### src/rtl/alu_seq_pkg.sv
// Shared types and constants for the ALU operand load sequencer.
// The state encoding doubles as the status LED pattern on the stage output.
package alu_seq_pkg;

    typedef enum logic [1:0] {
        WAIT_A = 2'b00,
        WAIT_B = 2'b01,
        WAIT_F = 2'b10
    } seq_state_t;

    // 10 ms of stable key level at a 50 MHz clock
    localparam int DEB_CNT_DEFAULT = 500000;

endpackage

### src/rtl/alu_operand_sequencer_key_debounce.sv
// Key synchroniser and debouncer: one-cycle press pulse per accepted rising level.
// Latency: 2 sync cycles + DEB_CNT stable cycles; no backpressure, the pulse is not held.
module key_debounce
    import alu_seq_pkg::*;
#(
    parameter int DEB_CNT = DEB_CNT_DEFAULT,
    parameter int CNT_W   = $clog2(DEB_CNT)
) (
    input  logic clk,
    input  logic rst,
    input  logic key,
    output logic press
);

    logic             key_s1;
    logic             key_s2;
    logic             deb;
    logic             deb_d;
    logic [CNT_W-1:0] cnt;

    always_ff @(posedge clk or posedge rst) begin
        if (rst) begin
            key_s1 <= 1'b0;
            key_s2 <= 1'b0;
            deb    <= 1'b0;
            deb_d  <= 1'b0;
            cnt    <= '0;
        end else begin
            key_s1 <= key;
            key_s2 <= key_s1;
            deb_d  <= deb;
            // A level is accepted only after DEB_CNT consecutive disagreeing cycles
            if (key_s2 == deb) begin
                cnt <= '0;
            end else if (cnt == CNT_W'(DEB_CNT - 1)) begin
                deb <= key_s2;
                cnt <= '0;
            end else begin
                cnt <= cnt + CNT_W'(1);
            end
        end
    end

    assign press = deb & ~deb_d;

endmodule

### src/rtl/alu_operand_sequencer.sv
// Steps through A, B and F loads on debounced presses, one registered strobe per step.
// Latency: strobe one cycle after press; ALU_SEQ_AUTO_EXEC_EN makes ld_f follow ld_b automatically.
module alu_operand_sequencer
    import alu_seq_pkg::*;
#(
    parameter int DEB_CNT = DEB_CNT_DEFAULT,
    parameter int CNT_W   = $clog2(DEB_CNT)
) (
    input  logic       clk,
    input  logic       rst,
    input  logic       key,
    output logic       ld_a,
    output logic       ld_b,
    output logic       ld_f,
    output logic [1:0] stage
);

    logic       press;
    seq_state_t state;

    key_debounce #(
        .DEB_CNT (DEB_CNT),
        .CNT_W   (CNT_W)
    ) u_key_debounce (
        .clk   (clk),
        .rst   (rst),
        .key   (key),
        .press (press)
    );

    always_ff @(posedge clk or posedge rst) begin
        if (rst) begin
            state <= WAIT_A;
            ld_a  <= 1'b0;
            ld_b  <= 1'b0;
            ld_f  <= 1'b0;
        end else begin
            ld_a <= 1'b0;
            ld_b <= 1'b0;
            ld_f <= 1'b0;
            case (state)
                WAIT_A: if (press) begin
                    ld_a  <= 1'b1;
                    state <= WAIT_B;
                end
                WAIT_B: if (press) begin
                    ld_b  <= 1'b1;
                    state <= WAIT_F;
                end
`ifdef ALU_SEQ_AUTO_EXEC_EN
                // Transient: any press landing in this cycle is dropped
                WAIT_F: begin
                    ld_f  <= 1'b1;
                    state <= WAIT_A;
                end
`else
                WAIT_F: if (press) begin
                    ld_f  <= 1'b1;
                    state <= WAIT_A;
                end
`endif
                default: state <= WAIT_A;
            endcase
        end
    end

    assign stage = state;

endmodule

### config.mk
export PLATFORM = asap7
export DESIGN_NAME = alu_operand_sequencer
export DESIGN_NICKNAME = d
export VERILOG_FILES = /design/src/rtl/alu_seq_pkg.sv /design/src/rtl/alu_operand_sequencer_key_debounce.sv /design/src/rtl/alu_operand_sequencer.sv
export SDC_FILE = /design/constraint.sdc
export NUM_CORES = 1
export LEC_CHECK = 0
export BUFFER_PORTS_ARGS = -buffer_cell BUFx2_ASAP7_75t_R
export CAP_MARGIN = 15
export CORE_MARGIN = 0.5
export CORE_UTILIZATION = 59
export CORNER = TC
export CTS_CLUSTER_SIZE = 10
export DETAILED_ROUTE_END_ITERATION = 8
export GPL_ROUTABILITY_DRIVEN = 0
export GPL_TIMING_DRIVEN = 1
export PLACE_DENSITY = 0.75
export RECOVER_POWER = 50
export SYNTH_ARGS = -nofsm -noshare
export SYNTH_HDL_FRONTEND = slang
export SYNTH_SLANG_ARGS = --single-unit
### constraint.sdc
# times in ps, capacitances in fF
create_clock -name clk -period 380 [get_ports clk]
set_input_delay 19 -clock clk [delete_from_list [all_inputs] [get_ports clk]]
set_output_delay 19 -clock clk [all_outputs]
set_load 5 [all_outputs]
; ---- Word level (Yosys, flattened, before mapping)
; Cells that the tools add are included.
[totals]
register_bits = 28
out_inout_bits = 5
elab_cells = 33
[classes]
add_sub_neg = 1
n_eq_ne = 7
n_mux = 10
n_bitwise = 3
reduce_logical = 3
[op_table]
columns = op, count
row1 = two-way mux 19 bit, 2
row2 = "adder 19 x 1 -> 19 bit, second input constant", 1
row3 = "equality test 19 bit, second input constant", 1
row4 = two-way mux 2 bit, 3
row5 = "inequality test 2 bit, second input constant", 3
row6 = case mux 2 bit (3 select lines), 1
row7 = two-way mux 1 bit, 4
row8 = AND reduction 3 bit, 1
row9 = "equality test 2 x 1 -> 1 bit, second input constant", 1
row10 = "equality test 2 bit, second input constant", 1
row11 = logical NOT 2 bit, 1
row12 = inverter 1 bit, 2
row13 = AND reduction 2 bit, 1
row14 = bitwise AND 1 bit, 1
row15 = equality test 1 bit, 1

; ---- Depth between registers and ports, before layout
; Gate-level depths: netlist (run 1).
[logic_depth]
word_depth = 4
depth_mapped = 6
depth_no_buf = 4

; ---- Cells and area by module
; A second synthesis (run 1) with hierarchy kept.
[hier_totals]
hier_cells = 121
area_unflattened_um2 = 19.800
[modules_own_cells]
columns = mod, instances, cells_per_inst, area_each_um2, seq_area_each_um2
row1 = key_debounce, 1, 102, 16.738, 8.719
row2 = alu_operand_sequencer, 1, 19, 3.062, 1.895

; ---- Worst setup path before layout (run 1)
; No wires, ideal clock.
[synth_timing]
path_kind = flip-flop to flip-flop
startpoint = reg u_key_debounce.cnt[0]
endpoint = reg u_key_debounce.cnt[14]
setup_ps = 8.5
arrival_ps = 263.3
required_ps = 371.5
path_slack_ps = 108.2
stages_incl_launch_ff = 6
n_path_buf = 1
path_cell_list = DFFASRHQNx1 > OR4x1 > BUFx6f > OR5x1 > OA21x2 > OA211x2
[synth_between]
elab_chain_cells = 3
elab_cells_between_ends = 4
cone_classes = add/sub: 1 / eq/ne: 1 / mux: 2
[synth_rtl]
columns = element, line
row1 = from (decl), alu_operand_sequencer_key_debounce.sv:19  ; logic [CNT_W-1:0] cnt;
row2 = from (signal assigned), alu_operand_sequencer_key_debounce.sv:39  ; cnt <= cnt + CNT_W'(1);
row3 = adder 19 x 1 -> 19 bit or equality test 19 bit (tied branches), "alu_operand_sequencer_key_debounce.sv:39, alu_operand_sequencer_key_debounce.sv:35"
row4 = two-way mux 19 bit (*), alu_operand_sequencer_key_debounce.sv:35  ; end else if (cnt == CNT_W'(DEB_CNT - 1)) begin
row5 = two-way mux 19 bit (*), alu_operand_sequencer_key_debounce.sv:33  ; if (key_s2 == deb) begin
; Mark *: on every way between the ends. The rest lies on a longest branch, timed or not.
; A chain may end at the register's enable or synchronous reset.

; ---- Worst setup path in the final report (run 1)
; Same ends and word-level chain as after synthesis.

==> implementation parameters, run 1 <==
Parameter                              Value

Outcome
  Status ... complete, no violations

Cells and area
  Antenna diode instance count ... 0
  Synthesis-to-finish area growth ... 15.88%
  Final #Nets ... 161
  Non-filler cells, final ... 199
  Core Util, Final ... 69.48%
  Design Area, Final ... 22.34 um2
  Share of post-route cells with drive strength above 1 ... 22.93%

Yosys
  Synthesized area per cell ... 0.1606 um2
  Ranking of synthesized cells by instance count ... DFFASRHQNx1_ASAP7_75t_R (28), AND3x1_ASAP7_75t_R (13), INVx1_ASAP7_75t_R (10), NAND2x1_ASAP7_75t_R (10), OR3x1_ASAP7_75t_R (10)
  Seq/Total Area, Yosys ... 55.07%
  Number of flip-flops and latches in the synthesized netlist ... 28
  Cell type with the highest aggregate area in the netlist ... DFFASRHQNx1_ASAP7_75t_R
  Gate count after technology mapping ... 120
  Synth Cell Area ... 19.28 um2
  Synthesis Warnings ... 1
  Main flop type after synthesis ... DFFASRHQNx1_ASAP7_75t_R
  Dominant cell by count in the synthesized netlist ... DFFASRHQNx1_ASAP7_75t_R
  Top cell type's share of synthesized area ... 55.07%
  Async set-or-reset flop fraction in the synthesized netlist ... 100.0%
  Count of distinct cell types in the synthesized netlist ... 23
  Leading post-synthesis cells by cell area ... DFFASRHQNx1_ASAP7_75t_R (55%), AND3x1_ASAP7_75t_R (5.9%), OAI21x1_ASAP7_75t_R (4.8%), NAND2x1_ASAP7_75t_R (4.5%), OR3x1_ASAP7_75t_R (4.5%)

Critical path
  Largest stage delay, worst path ... 84 ps
  Crit path max fanout ... 10
  Slack of the worst reg-to-reg path ... 81 ps
  Number of buffer and inverter stages on the critical path ... 0
  Largest delay contributor family on the critical path ... simple AND/OR/NAND/NOR gates
  Critical path's slowest cell ... DFFASRHQNx1_ASAP7_75t_R
  Ordered list of cells on the worst path ... OR4x1, OR5x1, OA21x2, OA211x2
  Beginning of the worst register-to-register path ... u_key_debounce.cnt[0]$_DFF_PP0_
  Crit end category ... flop
  CP Data Required Time ... 430 ps
  Endpoint arrival time on the critical path ... 349 ps
  Worst R2R End ... u_key_debounce.cnt[14]$_DFF_PP0_
  Reg2reg path depth ... 4
  CP Launch Type ... flop
  Kind of critical path ... flop to flop

Clocking
  Worst skew pair latency ... 52 ps
  Count of clock tree sinks ... 28
  CTS tree ... built
  Buffer count from post-CTS setup fixing ... 0
  Total number of H-tree levels ... 1
  Clock Root Buffer ... BUFx2_ASAP7_75t_R
  Post-CTS resize count ... 0
  Num CTS Buffers ... 3
  Maximum root-to-sink buffer count ... 2
  Clock transition at the registers of the reported paths ... 46 ps

Timing
  Setup repair after global routing missed its margin ... no
  Worst-margin pin slew ... 225.3 ps
  Hold Violations, Final ... 0
  Final total negative setup slack ... 0 ps
  Final Worst Setup Slack ... 81.49 ps
  Timing-limited maximum frequency ... 3350 MHz
  Max-slew violation count ... 0
  Tmin final ... 298.5 ps
  Relative slew slack ... 29.60%
  Number of setup violations in the final report ... 0
  Max Clock Skew ... 6.112 ps
  Final clock period utilization by the worst path ... 78.56%
  Hold Worst Slack ... 9.479 ps

Power and ir drop
  Leak ... 13.92 nW
  IR drop worst, VDD ... 3165 uV
  Power density cells ... 4189 nW/um2
  Overall power consumption ... 0.09356 mW

Die
  Die span in x ... 6.715 um
  Row cnt ... 21
  Initial core utilization ... 59.96%
  Std-Cell Core Area ... 32.15 um2
  Vertical die dimension ... 6.715 um
  Number of ports placed on the die boundary ... 8
  Die area ... 45.09 um2

Hold path
  Min-Delay Endpoint ... u_key_debounce.key_s1$_DFF_PP0_
  Worst Hold Class ... input port to flop
  Worst Hold Path Cells ... 4
  Startpoint of the worst hold path ... key

Placed design
  Setup WS pre-CTS ... 86.08 ps
  Placed insts ... 192
  Post-Place Cell Area ... 21.83 um2
  Dpl hpwl ... 200.6 um
  Count of input and output buffers ... 7

Global route
  M2 Track Usage GR ... 20.33%
  First-pass GRT wire length ... 448 um
  M4 layer usage reported by global route ... 1.556%
  Congestion Overflow GR ... 0
  Via count of the first global-routing pass ... 1,066
  Grt M3 use ... 15.65%
  Peak-usage layer in the global routing report ... M2
  Total routing resource utilization after global routing ... 8.048%
  Maximum number of pins on one net before global-route repair ... 29

Drt
  DR pass1 iterations ... 2
  Number of DRC violations after detailed routing ... 0
  Routed wire per std cell ... 1.332 um
  Count of routing violations after the opening detailed-route iteration ... 29
  Routed via count ... 1,184
  Number of nets still failing antenna checks after routing ... 0
  Vias per cell ... 5.950
  Total detailed-routing wirelength ... 265 um

Flow run
  Total of max-cap violations ... 0
[cell usage in the layout, fill, tap and decap left out]
master and count:
XNOR2x2_ASAP7_75t_R 1, TIEHIx1_ASAP7_75t_R 28, NOR3x1_ASAP7_75t_R 2, OR5x2_ASAP7_75t_R 1
OR5x1_ASAP7_75t_R 2, OA21x2_ASAP7_75t_R 2, XOR2x2_ASAP7_75t_R 3, AO21x1_ASAP7_75t_R 2
AND2x2_ASAP7_75t_R 6, INVx1_ASAP7_75t_R 10, DFFASRHQNx1_ASAP7_75t_R 28, BUFx2_ASAP7_75t_R 13
INVx3_ASAP7_75t_R 1, OAI21x1_ASAP7_75t_R 8, NAND2x1_ASAP7_75t_R 10, OR2x2_ASAP7_75t_R 3
OR4x1_ASAP7_75t_R 5, OA211x2_ASAP7_75t_R 5, AOI21x1_ASAP7_75t_R 1, AND3x1_ASAP7_75t_R 13
OR3x1_ASAP7_75t_R 10, NOR2x1_ASAP7_75t_R 2, OR2x4_ASAP7_75t_R 1
[registers in the layout, indices dropped and copies added (netlist names)]
register and flops:
ld_b 1, u_key_debounce.key_s2 1, ld_a 1, ld_f 1
u_key_debounce.deb_d 1, u_key_debounce.deb 1, u_key_debounce.cnt 19, stage 2
u_key_debounce.key_s1 1
[per-layer routing]
metal | part of all wire [%] | vias up | wire length, um
M1 | - | 457 | -
M2 | 39 | 668 | 103
M3 | 51 | 52 | 136
M4 | 7.5 | 7 | 20
M5 | 1.9 | 0 | 5
M6 | 0 | 0 | 0
M7 | 0 | - | 0
[worst max-delay path by stage]
stage | start | endpoint | cells after the start | slack (ps)
floorplan | u_key_debounce.cnt[0]$_DFF_PP0_ | u_key_debounce.cnt[14]$_DFF_PP0_ | 5 | 108
detailed placement | u_key_debounce.cnt[0]$_DFF_PP0_ | u_key_debounce.cnt[15]$_DFF_PP0_ | 4 | 86
global route | u_key_debounce.cnt[0]$_DFF_PP0_ | u_key_debounce.cnt[14]$_DFF_PP0_ | 4 | 75
CTS | u_key_debounce.cnt[0]$_DFF_PP0_ | u_key_debounce.cnt[14]$_DFF_PP0_ | 4 | 82
finish | u_key_debounce.cnt[0]$_DFF_PP0_ | u_key_debounce.cnt[14]$_DFF_PP0_ | 4 | 81
global placement | u_key_debounce.cnt[0]$_DFF_PP0_ | u_key_debounce.cnt[14]$_DFF_PP0_ | 4 | 92
[cell type report]
class                   instances  area [um2]
fillers                       168       9.812
repair buffers                 10      0.7290
multi-input cells              77       7.815
inverters                      10      0.4374
tie cells                      28       1.225
well taps                      42       1.225
clock inverters                 1     0.07290
flip-flops and latches         28       10.61
clock buffers                   3      0.2187
[report_power, final]
group / switching (mW) / leakage (nW) / total (mW) / internal (mW)
registers: 0.00121 / 4.05 / 0.0514 / 0.0502
clock network: 0.0250 / 0.281 / 0.0344 / 0.00938
logic: 0.00525 / 9.59 / 0.00772 / 0.00246
total: 0.0315 / 13.9 / 0.0936 / 0.0620
[worst reg2reg max path, stage delays in order, from the launching register on]
cell,delay (ps)
DFFASRHQNx1_ASAP7_75t_R,84
OR4x1_ASAP7_75t_R,70
OR5x1_ASAP7_75t_R,64
OA21x2_ASAP7_75t_R,37
OA211x2_ASAP7_75t_R,42
[repair_timing]
action,CTS,global route
hold buffers,3,0
endpoints found under the setup margin,0,0
endpoints found under the hold margin,1,0
[logic make-up (layout without fill, tap and decap cells)]
logic type	count (synthesis)	in the layout	share of synthesized area, %
buffers and inverters	14	24	4.160
and+or+nand+nor	55	55	26.78
xor gates and xnor gates	4	4	3.328
other	1	28	0.2269
AOI/OAI and AO/OA	18	18	10.44
DFF	28	28	55.07
No activity file was read; power rests on OpenSTA's default activity.
==> run 2, diff against run 1 <==
CORE_UTILIZATION = 54   (was 59)
PLACE_DENSITY = 0.73   (was 0.75)
clock period = 260 ps   (was 380 ps; I/O delays follow)
==> implementation parameters, run 2 (synthesis results as in run 1) <==
Parameter                              Value

Drt
  Routed via count ... 1,303 (+10%)
  Total detailed-routing wirelength ... 303 um (+14%)
  Number of nets still failing antenna checks after routing ... 0 (unchanged)
  Routed wire per std cell ... 1.359 um (+2.0%)
  DR pass1 iterations ... 3 (+1)
  Number of DRC violations after detailed routing ... 0 (unchanged)
  Count of routing violations after the opening detailed-route iteration ... 35 (+21%)
  Vias per cell ... 5.843 (-1.8%)

Timing
  Max Clock Skew ... 5.243 ps (-0.8685 ps)
  Relative slew slack ... 68.93% (+39 points)
  Timing-limited maximum frequency ... 3924 MHz (+17%)
  Setup repair after global routing missed its margin ... yes
  Number of setup violations in the final report ... 0 (unchanged)
  Final clock period utilization by the worst path ... 98.02% (+19 points)
  Hold Violations, Final ... 0 (unchanged)
  Max-slew violation count ... 0 (unchanged)
  Tmin final ... 254.8 ps (-43.67 ps)
  Worst-margin pin slew ... 99.42 ps (-125.9 ps)

Clocking
  Worst skew pair latency ... 52 ps (about the same)
  Total number of H-tree levels ... 1 (unchanged)
  Clock transition at the registers of the reported paths ... 45 ps (about the same)
  Count of clock tree sinks ... 28 (unchanged)
  CTS tree ... built
  Clock Root Buffer ... BUFx2_ASAP7_75t_R
  Maximum root-to-sink buffer count ... 2 (unchanged)
  Num CTS Buffers ... 3 (unchanged)

Global route
  Total routing resource utilization after global routing ... 8.623% (+0.58 points)
  Maximum number of pins on one net before global-route repair ... 24 (-17%)
  First-pass GRT wire length ... 536 um (+20%)
  Via count of the first global-routing pass ... 1,234 (+16%)
  Congestion Overflow GR ... 0 (unchanged)

Cells and area
  Final #Nets ... 185 (+15%)
  Non-filler cells, final ... 223 (+12%)
  Core Util, Final ... 73.39% (+3.9 points)
  Antenna diode instance count ... 0 (unchanged)
  Most used cells in the layout excluding fill and tap cells ... DFFASRHQNx1_ASAP7_75t_R (28), TIEHIx1_ASAP7_75t_R (28), BUFx3_ASAP7_75t_R (20), BUFx2_ASAP7_75t_R (17), AND3x1_ASAP7_75t_R (13)
  Share of post-route cells with drive strength above 1 ... 33.70% (+11 points)
  Synthesis-to-finish area growth ... 27.08%
  Top reg by flops ... u_key_debounce.cnt
  Max FFs per register ... 19 (unchanged)

Flow run
  Total of max-cap violations ... 0 (unchanged)

Power and ir drop
  Portion of total power attributed to sequential cells ... 49.0% (-5.9 points)
  Combinational power share ... 10.5% (+2.2 points)
  Clock power share ... 40.5% (+3.7 points)
  Design internal power ... 0.1048 mW (+69%)
  Power density cells ... 6187 nW/um2 (+48%)
  IR drop worst, VDD ... 4386 uV (+39%)
  Leak ... 18.16 nW (+30%)
  Psw ... 0.04672 mW (+48%)
  Switching fraction of total power ... 30.83% (-2.8 points)

Die
  Die span in x ... 6.974 um (+3.9%)
  Vertical die dimension ... 6.974 um (+3.9%)
  Initial core utilization ... 57.75% (-2.2 points)
  Die area ... 48.64 um2 (+7.9%)
  Number of ports placed on the die boundary ... 8 (unchanged)
  Std-Cell Core Area ... 33.37 um2 (+3.8%)
  Row cnt ... 21 (unchanged)

Critical path
  Kind of critical path ... flop to flop
  CP Launch Type ... flop
  Endpoint arrival time on the critical path ... 305 ps (-44 ps)
  Crit path max fanout ... 6 (-4)
  CP Data Required Time ... 310 ps (-120 ps)
  Crit end category ... flop

Placed design
  Count of input and output buffers ... 7 (unchanged)
  Dpl hpwl ... 232.2 um (+16%)
  Placed insts ... 210 (+9.4%)

Outcome
  Status ... complete, no violations

Hold path
  Worst Hold Class ... input port to flop
run 2: timing repair:
action,in CTS,in global routing
setup buffers,0,3
hold buffers,6,0
resized for setup,0,1
endpoints found under the hold margin,6,0
setup endpoints to repair,0,9
run 2: worst paths after layout:
kind / startpoint / slack, ps / endpoint / cells after the start
min: key / 4 / u_key_debounce.key_s1$_DFF_PP0_ / 4
max reg2reg: u_key_debounce.cnt[2]$_DFF_PP0_ / 5 / u_key_debounce.cnt[14]$_DFF_PP0_ / 4
min reg2reg: u_key_debounce.key_s1$_DFF_PP0_ / 46 / u_key_debounce.key_s2$_DFF_PP0_ / 1
min in group asynchronous: rst / 6 / ld_b$_DFF_PP0_ / 5
max: u_key_debounce.cnt[2]$_DFF_PP0_ / 5 / u_key_debounce.cnt[14]$_DFF_PP0_ / 4
max in group asynchronous: rst / 201 / u_key_debounce.cnt[15]$_DFF_PP0_ / 5
run 2: layer usage:
metal,routed length (um),vias up,track usage [%]
M4,19,8,1.718
M1,-,505,-
M3,162,52,18.37
M5,7,0,3.147
M6,0,0,0
M2,113,738,19.15
M7,0,-,0
run 2: final cells by class:
class                           instances  area, um2
Clock buffer                            4     0.3937
Multi-Input combinational cell         77      7.829
Tie cell                               28      1.225
Fill cell                             171      8.879
Sequential cell                        28      10.61
Inverter                               10     0.4374
Tap cell                               42      1.225
Timing Repair Buffer                   34      2.770
run 2: through the flow:
step | setup WS (ps) | hold WS (ps) | TNS [ps] | instance area [um2] | power (mW)
5_1_grt | -1.745 | 1.540 | -5.546 | 24.49 | 0.1566
2_1_floorplan | -11.80 | 2.624 | -47.21 | 20.46 | 0.08714
6_report | 5.158 | 3.875 | 0 | 24.49 | 0.1515
3_3_place_gp | 10.32 | 18.48 | 0 | 23.40 | 0.09103
4_1_cts | 1.076 | 2.179 | 0 | 24.23 | 0.1522
3_5_place_dp | 6.046 | 18.58 | 0 | 23.40 | 0.09113
run 2: worst max-delay path, cell delays in order (launching register included):
cell and delay, ps:
DFFASRHQNx1_ASAP7_75t_R 69, OR4x1_ASAP7_75t_R 56, OR5x1_ASAP7_75t_R 52, OA21x2_ASAP7_75t_R 33, OA211x2_ASAP7_75t_R 41
run 2: power by group through the flow:
stage,combinational [mW],sequential (mW),clock [mW]
after floorplan,0.00927,0.0779,0
after global placement,0.0138,0.0772,0
after detailed placement,0.0139,0.0772,0
after CTS,0.0155,0.0743,0.0624
after global routing,0.0170,0.0744,0.0653
final,0.0159,0.0743,0.0614
==> run 3, diff against run 2 <==
CORE_MARGIN = unset   (was 0.5)
==> implementation parameters, run 3 (synthesis results as in run 1) <==
Parameter                              Value

Power and ir drop
  Portion of total power attributed to sequential cells ... 54.9% (+5.9 points)
  Combinational power share ... 11.0% (+0.5 points)
  Psw ... 0.04402 mW (-5.8%)
  Power density cells ... 5620 nW/um2 (-9.2%)
  Switching fraction of total power ... 32.50% (+1.7 points)
  IR drop worst, VDD ... 2088 uV (-52%)
  Design internal power ... 0.09140 mW (-13%)
  Leak ... 17.66 nW (-2.8%)
  Clock power share ... 34.1% (-6.4 points)

Drt
  Total detailed-routing wirelength ... 304 um (+0.33%)
  M4 wirelength from detailed routing ... 20 um (+5.3%)
  Routed wire per std cell ... 1.388 um (+2.2%)
  Count of routing violations after the opening detailed-route iteration ... 10 (-71%)
  Vias per cell ... 5.854 (+0.19%)
  Routed via count ... 1,282 (-1.6%)
  M2 wire length ... 109 um (-3.5%)
  Top Layer Used ... M5
  DR pass1 iterations ... 3 (unchanged)
  Number of DRC violations after detailed routing ... 0 (unchanged)
  WL M3 ... 170 um (+4.9%)
  Number of nets still failing antenna checks after routing ... 0 (unchanged)

Die
  Initial core utilization ... 57.23% (-0.52 points)
  Die span in x ... 7.974 um (+14%)
  Number of ports placed on the die boundary ... 8 (unchanged)
  Die area ... 63.58 um2 (+31%)
  Vertical die dimension ... 7.974 um (+14%)
  Std-Cell Core Area ... 33.68 um2 (+0.92%)
  Row cnt ... 21 (unchanged)

Timing
  Worst-margin pin slew ... 116.9 ps (+17.52 ps)
  Max-slew violation count ... 0 (unchanged)
  Setup repair after global routing missed its margin ... no
  Hold Violations, Final ... 0 (unchanged)
  Timing-limited maximum frequency ... 3935 MHz (+0.29%)
  Hold Worst Slack ... 5.994 ps (+2.120 ps)
  Relative slew slack ... 63.46% (-5.5 points)
  Tmin final ... 254.1 ps (-0.7307 ps)
  Final clock period utilization by the worst path ... 97.74% (-0.28 points)
  Number of setup violations in the final report ... 0 (unchanged)
  Max Clock Skew ... 4.635 ps (-0.6081 ps)
  Final total negative setup slack ... 0 ps (unchanged)

Global route
  Congestion Overflow GR ... 0 (unchanged)
  Total routing resource utilization after global routing ... 6.542% (-2.1 points)
  First-pass GRT wire length ... 516 um (-3.7%)
  Via count of the first global-routing pass ... 1,242 (+0.65%)
  Maximum number of pins on one net before global-route repair ... 29 (+21%)

Cells and area
  Non-filler cells, final ... 219 (-1.8%)
  Max FFs per register ... 19 (unchanged)
  Core Util, Final ... 71.56% (-1.8 points)
  Filler cell count in the final layout ... 179 (+4.7%)
  Antenna diode instance count ... 0 (unchanged)
  Most used cells in the layout excluding fill and tap cells ... DFFASRHQNx1_ASAP7_75t_R (28), TIEHIx1_ASAP7_75t_R (28), BUFx3_ASAP7_75t_R (19), BUFx2_ASAP7_75t_R (15), AND3x1_ASAP7_75t_R (13)
  Final #Nets ... 182 (-1.6%)
  Synthesis-to-finish area growth ... 25.04%
  Top reg by flops ... u_key_debounce.cnt
  Share of post-route cells with drive strength above 1 ... 32.77% (-0.93 points)

Critical path
  Reg2reg path depth ... 4 (unchanged)
  Beginning of the worst register-to-register path ... u_key_debounce.cnt[2]$_DFF_PP0_
  Endpoint arrival time on the critical path ... 302 ps (-3 ps)
  Worst R2R End ... u_key_debounce.cnt[15]$_DFF_PP0_
  CP Data Required Time ... 308 ps (-2 ps)
  Crit end category ... flop
  CP Launch Type ... flop
  Kind of critical path ... flop to flop
  Slack of the worst reg-to-reg path ... 6 ps (about the same)
  Crit path max fanout ... 7 (+1)

Hold path
  Min-Delay Endpoint ... u_key_debounce.key_s1$_DFF_PP0_
  Worst Hold Path Cells ... 4 (unchanged)
  Startpoint of the worst hold path ... key
  Worst Hold Class ... input port to flop

Clocking
  Clock Root Buffer ... BUFx2_ASAP7_75t_R
  Maximum root-to-sink buffer count ... 2 (unchanged)
  CTS tree ... built
  Num CTS Buffers ... 3 (unchanged)
  Clock transition at the registers of the reported paths ... 42 ps (-3 ps)
  Count of clock tree sinks ... 28 (unchanged)
  Worst skew pair latency ... 50 ps (-2 ps)
  Total number of H-tree levels ... 1 (unchanged)

Placed design
  Dpl hpwl ... 233.2 um (+0.43%)
  Placed insts ... 212 (+0.95%)
  Count of input and output buffers ... 7 (unchanged)

Flow run
  Total of max-cap violations ... 0 (unchanged)

Outcome
  Status ... complete, no violations
==> run 3: cell types whose count changed in the layout (fill, tap and decap cells not counted), sizes merged <==
cell	before	now
BUF	38	34
==> run 3: cell type report <==
cell class / instances / area, um2 / share of cell area, %
tap: 42 / 1.225 / 5.082
multi-input combinational: 77 / 7.844 / 32.55
tie: 28 / 1.225 / 5.082
inverter: 10 / 0.4374 / 1.815
timing repair buffer: 31 / 2.537 / 10.53
sequential: 28 / 10.61 / 44.04
clock buffer: 3 / 0.2187 / 0.9074
==> run 3: how the worst max path moves through the flow <==
stage / slack [ps] / end / startpoint
CTS: 3 / u_key_debounce.cnt[15]$_DFF_PP0_ / u_key_debounce.cnt[0]$_DFF_PP0_
floorplan: -12 / u_key_debounce.cnt[14]$_DFF_PP0_ / u_key_debounce.cnt[0]$_DFF_PP0_
finish: 6 / u_key_debounce.cnt[15]$_DFF_PP0_ / u_key_debounce.cnt[2]$_DFF_PP0_
global placement: 9 / u_key_debounce.cnt[16]$_DFF_PP0_ / u_key_debounce.cnt[3]$_DFF_PP0_
global route: 1 / u_key_debounce.cnt[14]$_DFF_PP0_ / u_key_debounce.cnt[2]$_DFF_PP0_
detailed placement: 5 / u_key_debounce.cnt[17]$_DFF_PP0_ / u_key_debounce.cnt[2]$_DFF_PP0_
==> run 3: metal layers <==
metal / vias up / global-route usage (%)
M7: - / 0
M6: 0 / 0
M5: 0 / 1.652
M4: 6 / 1.571
M3: 59 / 15.32
M2: 719 / 13.19
M1: 498 / -
==> run 3: power by group through the flow <==
| stage | clock, mW | combinational [mW] | sequential, mW |
|---|---|---|---|
| 2_1_floorplan | 0 | 0.00927 | 0.0779 |
| 3_3_place_gp | 0 | 0.0138 | 0.0771 |
| 3_5_place_dp | 0 | 0.0140 | 0.0772 |
| 4_1_cts | 0.0472 | 0.0150 | 0.0743 |
| 5_1_grt | 0.0500 | 0.0158 | 0.0744 |
| 6_report | 0.0462 | 0.0149 | 0.0743 |
==> run 3: stage by stage <==
stage | setup slack, ps | total power, mW | cell area (um2)
5_1_grt | 1.439 | 0.1402 | 24.10
3_5_place_dp | 5.446 | 0.09115 | 23.58
4_1_cts | 3.094 | 0.1365 | 24.09
6_report | 5.888 | 0.1354 | 24.10
2_1_floorplan | -11.80 | 0.08714 | 20.46
3_3_place_gp | 9.206 | 0.09098 | 23.58
==> run 3: worst max-delay path: stages (launching register included) <==
cell,delay [ps]
DFFASRHQNx1_ASAP7_75t_R,69
OR4x2_ASAP7_75t_R,59
OR5x1_ASAP7_75t_R,47
OA21x2_ASAP7_75t_R,34
OA211x2_ASAP7_75t_R,41
==> run 3: what timing repair did <==
action | in CTS | in global routing
endpoints found under the setup margin | 2 | 4
hold buffers | 4 | 0
resized for setup | 0 | 2
endpoints found under the hold margin | 29 | 0
setup buffers | 0 | 0
pin swaps | 2 | 1
